$ cat src/rtl/clkspec_shres2_pkg.sv
// Shared definitions for the two-client shared-resource responder.
//   shres_state_e : responder FSM encoding (IDLE/EXEC/RESP)
//   client_idx_t  : index of a client (0 or 1)
//   CNT_W         : width of the optional per-client grant counters
package clkspec_shres2_pkg;

    typedef enum logic [1:0] {
        SHRES_IDLE = 2'b00,
        SHRES_EXEC = 2'b01,
        SHRES_RESP = 2'b10
    } shres_state_e;

    typedef logic client_idx_t;

    localparam int unsigned CNT_W = 8;

endpackage

$ cat src/rtl/clkspec_shres2_if.sv
// One client's request/response channel to the shared responder.
//   req_valid/req_ready : operand handshake (a, b)
//   rsp_valid/rsp_ready : result handshake (y)
// master = client side, slave = responder side.
interface clkspec_shres2_if #(
    parameter int unsigned WIDTH = 4
);
    logic             req_valid;
    logic             req_ready;
    logic [WIDTH-1:0] a;
    logic [WIDTH-1:0] b;
    logic             rsp_valid;
    logic             rsp_ready;
    logic [WIDTH-1:0] y;

    modport master (
        output req_valid, a, b, rsp_ready,
        input  req_ready, rsp_valid, y
    );

    modport slave (
        input  req_valid, a, b, rsp_ready,
        output req_ready, rsp_valid, y
    );
endinterface

$ cat src/rtl/clkspec_rrarb2.sv
// Combinational 2-way round-robin grant.
//   r0, r1   : requests
//   last_gnt : client granted most recently (held by the parent)
//   g0, g1   : one-hot grant; on contention the client other than last_gnt wins
module clkspec_rrarb2
    import clkspec_shres2_pkg::*;
(
    input  logic        r0,
    input  logic        r1,
    input  client_idx_t last_gnt,
    output logic        g0,
    output logic        g1
);
    assign g0 = r0 & (~r1 | last_gnt);
    assign g1 = r1 & (~r0 | ~last_gnt);
endmodule

$ cat src/rtl/clkspec_shres2.sv
// Two-client shared adder responder.
// Arbitrates between two clients, captures the winner's operands, adds them in
// one cycle (carry dropped) and returns the result only to the requester.
//   clk, reset      : clock, asynchronous active-low reset
//   c0, c1          : per-client request/response channels (slave side)
//   busy            : high whenever the FSM is not idle
//   gnt_cnt0/1      : saturating accepted-request counters, present only when
//                     SHRES_GNTCNT_EN is defined
module clkspec_shres2
    import clkspec_shres2_pkg::*;
#(
    parameter int unsigned WIDTH = 4
) (
    input  logic                 clk,
    input  logic                 reset,
    clkspec_shres2_if.slave      c0,
    clkspec_shres2_if.slave      c1,
`ifdef SHRES_GNTCNT_EN
    output logic [CNT_W-1:0]     gnt_cnt0,
    output logic [CNT_W-1:0]     gnt_cnt1,
`endif
    output logic                 busy
);
    shres_state_e     state_q, state_d;
    logic [WIDTH-1:0] a_q, b_q, y_q;
    client_idx_t      owner_q, last_gnt_q;

    logic g0, g1;
    logic idle, accept, owner_rsp_ready, resp0, resp1;

    clkspec_rrarb2 u_arb (
        .r0       (c0.req_valid),
        .r1       (c1.req_valid),
        .last_gnt (last_gnt_q),
        .g0       (g0),
        .g1       (g1)
    );

    assign idle            = (state_q == SHRES_IDLE);
    assign accept          = idle & (g0 | g1);
    assign owner_rsp_ready = owner_q ? c1.rsp_ready : c0.rsp_ready;

    always_comb begin
        state_d = state_q;
        unique case (state_q)
            SHRES_IDLE: if (g0 | g1) state_d = SHRES_EXEC;
            SHRES_EXEC: state_d = SHRES_RESP;
            SHRES_RESP: if (owner_rsp_ready) state_d = SHRES_IDLE;
            default:    state_d = SHRES_IDLE;
        endcase
    end

    always_ff @(posedge clk or negedge reset) begin
        if (!reset) begin
            state_q    <= SHRES_IDLE;
            a_q        <= '0;
            b_q        <= '0;
            y_q        <= '0;
            owner_q    <= 1'b0;
            last_gnt_q <= 1'b1;
        end else begin
            state_q <= state_d;
            if (accept) begin
                a_q     <= g1 ? c1.a : c0.a;
                b_q     <= g1 ? c1.b : c0.b;
                owner_q <= g1;
            end
            if (state_q == SHRES_EXEC) begin
                y_q <= a_q + b_q;
            end
            if ((state_q == SHRES_RESP) && owner_rsp_ready) begin
                last_gnt_q <= owner_q;
            end
        end
    end

    // Ready is masked by reset so nothing looks accepted while reset is held.
    assign c0.req_ready = reset & idle & g0;
    assign c1.req_ready = reset & idle & g1;

    assign resp0        = (state_q == SHRES_RESP) & ~owner_q;
    assign resp1        = (state_q == SHRES_RESP) & owner_q;
    assign c0.rsp_valid = resp0;
    assign c1.rsp_valid = resp1;
    assign c0.y         = resp0 ? y_q : '0;
    assign c1.y         = resp1 ? y_q : '0;

    assign busy = ~idle;

`ifdef SHRES_GNTCNT_EN
    logic [CNT_W-1:0] cnt0_q, cnt1_q;

    always_ff @(posedge clk or negedge reset) begin
        if (!reset) begin
            cnt0_q <= '0;
            cnt1_q <= '0;
        end else begin
            if (accept && g0 && (cnt0_q != '1)) cnt0_q <= cnt0_q + 1'b1;
            if (accept && g1 && (cnt1_q != '1)) cnt1_q <= cnt1_q + 1'b1;
        end
    end

    assign gnt_cnt0 = cnt0_q;
    assign gnt_cnt1 = cnt1_q;
`endif
endmodule
$ cat src/flat_wrapper.sv
// flat-port wrapper written by rule: the top's interface ports become plain ports
module clkspec_shres2_flat import clkspec_shres2_pkg::*;
#(
    parameter int unsigned WIDTH = 4
)
  (clk, reset, busy, c0_req_valid, c0_a, c0_b, c0_rsp_ready, c0_req_ready, c0_rsp_valid, c0_y, c1_req_valid, c1_a, c1_b, c1_rsp_ready, c1_req_ready, c1_rsp_valid, c1_y);
  clkspec_shres2_if #(.WIDTH(WIDTH)) c0_i ();
  clkspec_shres2_if #(.WIDTH(WIDTH)) c1_i ();
  input  logic clk;
  input  logic reset;
  output logic busy;
  input wire logic [$bits(c0_i.req_valid)-1:0] c0_req_valid;
  input wire logic [$bits(c0_i.a)-1:0] c0_a;
  input wire logic [$bits(c0_i.b)-1:0] c0_b;
  input wire logic [$bits(c0_i.rsp_ready)-1:0] c0_rsp_ready;
  output wire logic [$bits(c0_i.req_ready)-1:0] c0_req_ready;
  output wire logic [$bits(c0_i.rsp_valid)-1:0] c0_rsp_valid;
  output wire logic [$bits(c0_i.y)-1:0] c0_y;
  input wire logic [$bits(c1_i.req_valid)-1:0] c1_req_valid;
  input wire logic [$bits(c1_i.a)-1:0] c1_a;
  input wire logic [$bits(c1_i.b)-1:0] c1_b;
  input wire logic [$bits(c1_i.rsp_ready)-1:0] c1_rsp_ready;
  output wire logic [$bits(c1_i.req_ready)-1:0] c1_req_ready;
  output wire logic [$bits(c1_i.rsp_valid)-1:0] c1_rsp_valid;
  output wire logic [$bits(c1_i.y)-1:0] c1_y;
  assign c0_i.req_valid = c0_req_valid;
  assign c0_i.a = c0_a;
  assign c0_i.b = c0_b;
  assign c0_i.rsp_ready = c0_rsp_ready;
  assign c0_req_ready = c0_i.req_ready;
  assign c0_rsp_valid = c0_i.rsp_valid;
  assign c0_y = c0_i.y;
  assign c1_i.req_valid = c1_req_valid;
  assign c1_i.a = c1_a;
  assign c1_i.b = c1_b;
  assign c1_i.rsp_ready = c1_rsp_ready;
  assign c1_req_ready = c1_i.req_ready;
  assign c1_rsp_valid = c1_i.rsp_valid;
  assign c1_y = c1_i.y;
  clkspec_shres2 #(.WIDTH(WIDTH)) u_core (.clk(clk), .reset(reset), .c0(c0_i), .c1(c1_i), .busy(busy));
endmodule
$ cat config.mk
export PLATFORM = asap7
export DESIGN_NAME = clkspec_shres2_flat
export DESIGN_NICKNAME = d
export VERILOG_FILES = /design/src/rtl/clkspec_shres2_pkg.sv /design/src/rtl/clkspec_shres2_if.sv /design/src/rtl/clkspec_rrarb2.sv /design/src/rtl/clkspec_shres2.sv /design/src/flat_wrapper.sv
export SDC_FILE = /design/constraint.sdc
export NUM_CORES = 1
export LEC_CHECK = 0
export ABC_AREA = 1
export BUFFER_PORTS_ARGS = -buffer_cell BUFx2_ASAP7_75t_R
export CAP_MARGIN = 5
export CORE_ASPECT_RATIO = 1.5
export CORE_MARGIN = 1.2
export CORE_UTILIZATION = 52
export CORNER = WC
export CTS_CLUSTER_SIZE = 24
export DETAILED_ROUTE_END_ITERATION = 16
export PLACE_DENSITY = 0.84
export SLEW_MARGIN = 20
export SYNTH_ARGS = -nofsm -noshare
export SYNTH_HDL_FRONTEND = slang
export SYNTH_SLANG_ARGS = --single-unit
$ cat constraint.sdc
# times in ps, capacitances in fF
create_clock -name clk -period 355 [get_ports clk]
set_clock_uncertainty 10 [all_clocks]
set_input_delay 88.75 -clock clk [delete_from_list [all_inputs] [get_ports clk]]
set_output_delay 88.75 -clock clk [all_outputs]
set_load 5 [all_outputs]
==> reports/metrics.csv, run 1 <==
metric,value,unit
cpMaxStageDelayCell,DFFASRHQNx1,
synthArstFlopShare,100,%
vias,1195,
netlist.top_cell.by_area,DFFASRHQNx1,
tns,-759,ps
cp_num_buf_inv,3,
period_share,115,%
yosysWarningCount,1,
num_antenna_cells,0,
seqPwrFrac,29.2,%
crit_top_cell,BUFx3,
die_width,6.76,um
synth_flop_cell,DFFASRHQNx1,
layout-drive-gt1-share,43.9,%
synthCells,105,
fin_util,81.6,%
synth_seq_cells,16,
clkPwrFrac,5.9,%
clockBufferDepth,2,
slowest_delay,106,ps
comb_power_share,65.0,%
cp_top_family,flip-flops,
synth_top_area_share,40.9,%
leakage,240,nW
wl_per_cell,1.47,um
die_area,60.4,um2
reg2reg_depth,8,
port_buffers,34,
cp.required,256,ps
grt_pass1_vias,1244,
yosysMostFrequentCell,NOR2x1,
slew_viol_final,0,
gp_congestion,0.464,
hold_buffers,0,
hp-class,input port to flop,
avgSynthCellArea,0.141,um2
worst_setup_path_end_kind,primary output,
cts_tree,built,
clock_latency,62,ps
crit_path_start_kind,flop,
ir_drop,7780,uV
cts_htree_levels,1,
path_cells,BUFx3 -> NAND2x2 -> INVx4 -> AND3x1 -> BUFx3,
vias_per_cell,5.46,
setup_viol,23,
cts_root_buf,BUFx2,
ant_nets,0,
power_density,14600,nW/um2
drc_errors,0,
drt_iter0_drc,22,
clk_pin_slew_worst_paths,40,ps
p_sw,0.141,mW
switching_share,44.4,%
synth_cell_types,21,
grt_use_total,6.98,%
firstDrtPassIters,2,
fp-row-count,23,
internal-power,0.176,mW
io_pins,35,
worstPathMaxFanout,3,
hpwl,247,um
grt_pass1_wl,534,um
relSlewSlack,65.3,%
grt_max_degree,18,
maxCapViolCount,0,
coreArea,26.5,um2
status,"complete, but fails checks",
cp.depth,5,
rsz0062_at_grt,true,
min_path_cells,3,
hold_viol,0,
syn_area,14.8,um2
worstSetupPathType,flop to primary output,
overflow,0,
yosysSeqAreaShare,40.9,%
clock_sinks,16,
worst_pin_slew,111,ps
violations,negative setup slack,
max_freq,2440,MHz
synth_commonest_cells,"17 x NOR2x1, 16 x DFFASRHQNx1, 12 x AND3x1",
cts_buffers,3,
syn_to_final_growth,45.8,%
period_needed,409,ps
nets,198,
synth_area_leaders,"DFFASRHQNx1 41%, NOR2x1 10%, OAI22x1 8.8%",
die_h,8.94,um
start_util,56.0,%
drt-total-wl,322,um
timing.final.ws_setup,-54.0,ps
worstPathArrival,310,ps
[layer usage]
layer	vias up	routed length, um	GRT usage [%]
M6	0	0	0
M4	20	29	2.54
M2	632	92	12.7
M3	76	178	15.3
M1	467	-	-
M5	0	21	3.33
M7	-	0	0
[cells in the final DEF (no fill, tap or decap)]
master,Yosys,routed
OA21x2,1,1
TIEHIx1,1,16
AND3x2,0,7
OR2x2,1,1
FAx1,1,1
BUFx6f,0,9
INVx3,0,1
NOR2x2,0,2
AND3x4,0,1
AND2x2,1,1
BUFx3,0,10
NAND2x1,8,8
XOR2x2,1,1
OAI22x1,9,9
AO21x1,6,6
INVx1,11,9
AND3x1,12,4
NAND2x2,1,1
NOR2x1,17,16
XNOR2x2,2,2
INVx4,1,1
OAI21x1,11,11
INVx5,2,2
BUFx2,0,33
DFFASRHQNx1,16,16
AND4x1,1,1
INVx2,0,3
[what timing repair did]
action	in CTS	in global routing
setup buffers	5	3
setup endpoints to repair	18	21
pin swaps	7	7
hold endpoints to repair	0	0
gates resized for setup	35	4
cloned	1	2
[power groups by stage]
stage                     sequential, mW  clock (mW)  combinational, mW
final                             0.0923      0.0186              0.206
after global routing              0.0941      0.0203              0.216
after CTS                         0.0921      0.0189              0.196
after detailed placement          0.0950           0              0.173
after global placement            0.0942           0              0.170
after floorplan                   0.0974           0              0.145
[worst min-delay path: cells and delay by family]
kind / cells / cell delay, ps
buffers and inverters: 1 / 24
AO/OA/AOI/OAI: 2 / 30
[sequential cells by signal, indices dropped and copies added (netlist names)]
register / cells
u_core.b_q: 4
u_core.last_gnt_q: 1
u_core.y_q: 4
u_core.state_q: 2
u_core.owner_q: 1
u_core.a_q: 4
[stage by stage]
stage               area (um2)  std cells  hold WS, ps  power, mW  worst slack, ps
floorplan                 15.8        120         35.9      0.242            -5.98
global placement          19.7        205         77.2      0.264             3.35
detailed placement        19.7        205         78.2      0.268            -3.45
CTS                       21.2        214         41.2      0.307            -55.1
global route              21.6        219         38.6      0.331            -66.9
finish                    21.6        219         42.3      0.317            -54.0
[logic make-up after synthesis]
| family | Yosys count | synth area share [%] |
|---|---|---|
| and+or+nand+nor | 41 | 24.7 |
| DFF | 16 | 40.9 |
| xor gates and xnor gates | 3 | 3.24 |
| adders and majority gates | 1 | 1.38 |
| buffers and inverters | 16 | 7.77 |
| other | 1 | 0.295 |
| AOI/OAI and AO/OA | 27 | 21.7 |
[final cells by class]
class | instances | area [um2]
Fill cell | 130 | 4.87
Clock buffer | 3 | 0.219
Tie cell | 16 | 0.700
Timing Repair Buffer | 49 | 4.37
Inverter | 14 | 0.802
Timing Repair inverter | 2 | 0.131
Sequential cell | 16 | 6.07
Tap cell | 46 | 1.34
Multi-Input combinational cell | 73 | 7.99
[final timing paths]
path | from | to | slack [ps]
max | u_core.state_q[0] | c1_req_ready | -54
min | c1_a[0] | u_core.a_q[0] | 42
max reg2reg | u_core.state_q[0] | u_core.a_q[3] | -17
min reg2reg | u_core.b_q[2] | u_core.b_q[2] | 78
max in group asynchronous | reset | u_core.last_gnt_q | 212
min in group asynchronous | reset | u_core.y_q[0] | 56
No activity file was read; power rests on OpenSTA's default activity.
==> run 2: changes to the inputs <==
- clock period: 355 -> 440 ps (I/O delays scaled with it)
==> run 2 against run 1 <==
Net effect:
- the flow still finishes with violations (negative setup slack)
- total power fell by 25%
- first-iteration DRC count down 73%
- die area unchanged
- core utilization is 5.0 points lower
- critical endpoint is now c0_req_ready
==> reports/metrics.csv, run 2 (synthesis results as in run 1) <==
metric,value,unit,change
cts_buffers,3,,unchanged
period_needed,446,ps,
grt_max_degree,18,,unchanged
crit_path_start_kind,flop,,unchanged
cts_tree,built,,unchanged
hold_ws,21.3,ps,was 42.3 ps
cp_num_buf_inv,3,,unchanged
die_h,8.94,um,unchanged
num_antenna_cells,0,,unchanged
placed_cell_area,19.2,um2,was 19.7 um2
die_width,6.76,um,unchanged
grt_pass1_wl,488,um,was 534 um
cp_top_family,flip-flops,,unchanged
m4WireLength,31,um,was 29 um
max_freq,2240,MHz,
die_area,60.4,um2,unchanged
m3_length,156,um,was 178 um
wl_per_cell,1.37,um,was 1.47 um
leakage,200,nW,was 240 nW
worst_pin_slew,96.2,ps,was 111 ps
overflow,0,,unchanged
io_pins,35,,unchanged
setup_viol,2,,was 23
hp-class,input port to async pin,,was input port to flop
nFillCells,143,,was 130
timing.final.ws_setup,-6.11,ps,was -54.0 ps
cts_htree_levels,1,,unchanged
vias,1129,,was 1195
clock_latency,63,ps,was 62 ps
worstPathMaxFanout,3,,unchanged
start_util,56.0,%,unchanged
firstDrtPassIters,2,,unchanged
cts_root_buf,BUFx2,,unchanged
slew_viol_final,0,,unchanged
nets,190,,was 198
power_density,11700,nW/um2,was 14600 nW/um2
gp_congestion,0.465,,was 0.464
relSlewSlack,69.9,%,was 65.3%
clockBufferDepth,2,,unchanged
tns,-11.4,ps,was -759 ps
power,0.238,mW,was 0.317 mW
drc_errors,0,,unchanged
ir_drop,5670,uV,was 7780 uV
rsz0062_at_grt,true,,unchanged
hold_viol,0,,unchanged
port_buffers,34,,unchanged
largestRegisters,"u_core.a_q x4, u_core.b_q x4, u_core.y_q x4",,unchanged
hold_buffers,0,,unchanged
final_common_cell,BUFx2,,unchanged
dp.cells,202,,was 205
worstSetupPathType,flop to primary output,,unchanged
clock_sinks,16,,unchanged
path_cells,BUFx3 -> NAND2x2 -> INVx4 -> AND4x1 -> BUFx3,,was BUFx3 -> NAND2x2 -> INVx4 -> AND3x1 -> BUFx3
cp.required,320,ps,was 256 ps
cpMaxStageDelayCell,DFFASRHQNx1,,unchanged
violations,negative setup slack,,unchanged
period_share,101,%,
fin_cells,211,,was 219
worst_setup_path_end_kind,primary output,,unchanged
vias_per_cell,5.35,,was 5.46
syn_to_final_growth,37.0,%,was 45.8%
fp-row-count,23,,unchanged
clk_pin_slew_worst_paths,41,ps,was 40 ps
grt_pass1_vias,1185,,was 1244
layout-drive-gt1-share,36.4,%,was 43.9%
crit_top_cell,BUFx3,,unchanged
drt_iter0_drc,6,,was 22
grt_use_total,6.40,%,was 6.98%
maxCapViolCount,0,,unchanged
slowest_delay,108,ps,was 106 ps
wl_m2,84,um,was 92 um
layout_common_cells,"31 x BUFx2, 16 x NOR2x1, 16 x DFFASRHQNx1, 16 x TIEHIx1, 14 x BUFx3",,"was 33 x BUFx2, 16 x NOR2x1, 16 x DFFASRHQNx1, 16 x TIEHIx1, 11 x OAI21x1"
drt-total-wl,289,um,was 322 um
hpwl,241,um,was 247 um
ant_nets,0,,unchanged
worstPathArrival,326,ps,was 310 ps
coreArea,26.5,um2,unchanged
fin_area,20.3,um2,was 21.6 um2
status,"complete, but fails checks",,unchanged
run 2: cell types whose count changed in the layout (fill, tap and decap cells not counted), moves of 2 or more:
| cell | before | now |
|---|---|---|
| AND3x1 | 4 | 12 |
| AND3x2 | 7 | 0 |
| BUFx2 | 33 | 31 |
| BUFx3 | 10 | 14 |
| BUFx6f | 9 | 2 |
run 2: final timing paths:
path                                        start  slack [ps]                end  depth (start not counted)
worst max-delay path            u_core.state_q[1]          -6       c0_req_ready                          5
worst min-delay path                        reset          21      u_core.a_q[3]                          1
worst max register to register  u_core.state_q[1]          52      u_core.b_q[1]                          8
worst min register to register      u_core.b_q[3]          75      u_core.b_q[3]                          1
max in group asynchronous                   reset         285  u_core.last_gnt_q                          2
min in group clk                          c0_b[0]          62      u_core.b_q[0]                          3
run 2: per-stage QoR:
stage / setup WS, ps / utilization (%)
4_1_cts: -6.32 / 75.7
5_1_grt: -16.7 / 76.7
2_1_floorplan: 44.9 / -
6_report: -6.11 / 76.7
3_3_place_gp: 51.5 / 72.5
3_5_place_dp: 39.1 / 72.5
run 2: layout make-up:
cell class                      instances  area (um2)  area share [%]
Multi-Input combinational cell         72        7.63            37.5
Sequential cell                        16        6.07            29.9
Timing Repair Buffer                   44        3.56            17.5
Tap cell                               46        1.34            6.60
Inverter                               14       0.802            3.95
Tie cell                               16       0.700            3.45
Clock buffer                            3       0.219            1.08
run 2: power breakdown:
part           internal [mW]  leakage (nW)  switching (mW)
Combinational         0.0671           159          0.0793
Sequential            0.0588          37.4          0.0175
Clock                0.00550          2.83         0.00991
Total                  0.131           200           0.107
run 2: per-layer routing:
layer	global-route usage, %	vias up	share of wire [%]
M1	-	450	-
M7	0	-	0
M3	14.0	65	54
M4	2.98	17	11
M2	10.9	597	29
M6	0	0	0
M5	3.19	0	5.5
run 2: repair_timing:
item                                   4_1_cts  5_1_grt
setup endpoints to repair                   10       12
endpoints found under the hold margin        0        0
setup buffers                                5        1
gates resized for setup                      9        9
pin swaps                                    2        1
==> run 3: changes to the inputs <==
- CORE_UTILIZATION: 52 -> 50
- PLACE_DENSITY: 0.84 -> 0.81
==> run 3 against run 2 <==
Net effect:
- the run now ends clean
- routed wire length down 4.2%
- critical path depth shrank 1
- cell count is 0.95% higher
- clock-buffer cell count is 1 higher
- die area rose by 2.7%
- sequential cell count unchanged
- global-route usage down 0.66 points
- core utilization shrank 5.0 points
- sequential share of layout area about the same
- first-iteration DRC count rose by 33%
==> reports/metrics.csv, run 3 (synthesis results as in run 1) <==
metric,value,unit,change
r2r_end,u_core.b_q[2],,was u_core.b_q[1]
nFillCells,160,,was 143
largestRegisters,"u_core.a_q x4, u_core.b_q x4, u_core.y_q x4",,unchanged
period_needed,437,ps,was 446 ps
clock_latency,63,ps,about the same
reg2reg_depth,5,,was 8
min_to,u_core.b_q[1],,
setup_viol,0,,was 2
slew_viol_final,0,,unchanged
maxCapViolCount,0,,unchanged
ir_drop,4300,uV,was 5670 uV
hold_buffers,0,,unchanged
period_share,99.3,%,was 101%
relSlewSlack,66.7,%,was 69.9%
leakage,194,nW,was 200 nW
power_density,11800,nW/um2,was 11700 nW/um2
num_antenna_cells,0,,unchanged
overflow,0,,unchanged
vias_per_cell,5.17,,was 5.35
clk_pin_slew_worst_paths,42,ps,was 41 ps
rrSetupSlack,86,ps,was 52 ps
status,completed,,"was complete, but fails checks"
max_freq,2290,MHz,was 2240 MHz
dp.cells,205,,was 202
cts_tree,built,,unchanged
worstPathArrival,317,ps,was 326 ps
cts_htree_levels,1,,unchanged
drc_errors,0,,unchanged
wl_per_cell,1.30,um,was 1.37 um
holdCritStartpoint,c0_b[1],,
fp-row-count,24,,was 23
ant_nets,0,,unchanged
tns,0,ps,was -11.4 ps
crit_path_start_kind,flop,,unchanged
drt_iter0_drc,8,,was 6
grt_max_degree,18,,unchanged
worst_setup_path_end_kind,primary output,,unchanged
clock_sinks,16,,unchanged
layout_common_cells,"30 x BUFx2, 17 x NOR2x1, 16 x DFFASRHQNx1, 16 x TIEHIx1, 15 x BUFx3",,"was 31 x BUFx2, 16 x NOR2x1, 16 x DFFASRHQNx1, 16 x TIEHIx1, 14 x BUFx3"
worstSetupPathType,flop to primary output,,unchanged
hold_viol,0,,unchanged
grt_pass1_wl,470,um,was 488 um
syn_to_final_growth,37.1,%,was 37.0%
nets,189,,was 190
die_width,6.85,um,was 6.76 um
gp_congestion,0.496,,was 0.465
min_path_cells,3,,
power,0.239,mW,was 0.238 mW
rsz0062_at_grt,true,,unchanged
die_h,9.07,um,was 8.94 um
die_area,62.1,um2,was 60.4 um2
hpwl,236,um,was 241 um
coreArea,28.3,um2,was 26.5 um2
drt-total-wl,277,um,was 289 um
hold_ws,62.2,ps,was 21.3 ps
worst_pin_slew,107,ps,was 96.2 ps
r2r_start,u_core.last_gnt_q,,was u_core.state_q[1]
final_common_cell,BUFx2,,unchanged
worstPathMaxFanout,4,,was 3
cp.required,320,ps,about the same
vias,1101,,was 1129
start_util,52.3,%,was 56.0%
port_buffers,34,,unchanged
io_pins,35,,unchanged
grt_pass1_vias,1123,,was 1185
cts_buffers,3,,unchanged
cts_root_buf,BUFx2,,unchanged
firstDrtPassIters,2,,unchanged
layout-drive-gt1-share,34.5,%,was 36.4%
hp-class,input port to flop,,was input port to async pin
clockBufferDepth,2,,unchanged
fin_cells,213,,was 211
grt_use_total,5.74,%,was 6.40%
## run 3: changes by cell type in the layout (fill, tap and decap cells not counted), sizes merged
cell / change
BUF: -1
NOR2: +1
## run 3: how the worst max path moves through the flow
stage,startpoint,end,depth (start not counted)
3_3_place_gp,c0_req_valid,c1_req_ready,5
2_1_floorplan,u_core.state_q[0],c0_y[0],3
4_1_cts,u_core.state_q[0],c1_y[1],4
3_5_place_dp,c0_req_valid,c1_req_ready,5
6_report,u_core.state_q[1],c0_y[3],4
5_1_grt,u_core.state_q[1],c0_y[3],4
## run 3: stage by stage
stage          worst slack (ps)  cell area, um2  utilization, %
5_1_grt                   -10.5            20.3            71.7
4_1_cts                   -12.2            19.7            69.7
3_5_place_dp               55.6            19.3            68.3
6_report                   3.28            20.3            71.7
2_1_floorplan              44.9            15.5               -
3_3_place_gp               59.3            19.3            68.3
## run 3: where the power goes
part	internal [mW]	switching (mW)
registers	0.0588	0.0164
logic	0.0634	0.0789
clock network	0.0114	0.00987
total	0.134	0.105
## run 3: final cells by class
| type | instances | area [um2] | area share (%) |
|---|---|---|---|
| tie | 16 | 0.700 | 3.44 |
| inverter | 14 | 0.773 | 3.80 |
| sequential | 16 | 6.07 | 29.8 |
| multi-input combinational | 73 | 7.71 | 37.9 |
| timing repair buffer | 42 | 3.28 | 16.1 |
| clock buffer | 4 | 0.394 | 1.94 |
| tap | 48 | 1.40 | 6.89 |
## run 3: worst max-delay path, stage by stage (launching register included)
cell	delay, ps
DFFASRHQNx1	100
BUFx3	41
NOR2x1	31
AND3x1	45
BUFx3	36
## run 3: timing repair
action                                  4_1_cts  5_1_grt
endpoints found under the hold margin         0        0
endpoints found under the setup margin       12       12
pin swaps                                     0        0
setup buffers                                 0        3
cloned                                        0        1
resized for setup                             0       15
## run 3: per-layer routing
| metal | GRT usage [%] | up-vias | wire length (um) | part of all wire [%] |
|---|---|---|---|---|
| M4 | 2.28 | 19 | 24 | 8.7 |
| M1 | - | 450 | - | - |
| M7 | 0 | - | 0 | 0 |
| M5 | 3.06 | 0 | 19 | 6.9 |
| M3 | 12.8 | 70 | 145 | 52 |
| M6 | 0 | 0 | 0 | 0 |
| M2 | 9.83 | 562 | 88 | 32 |
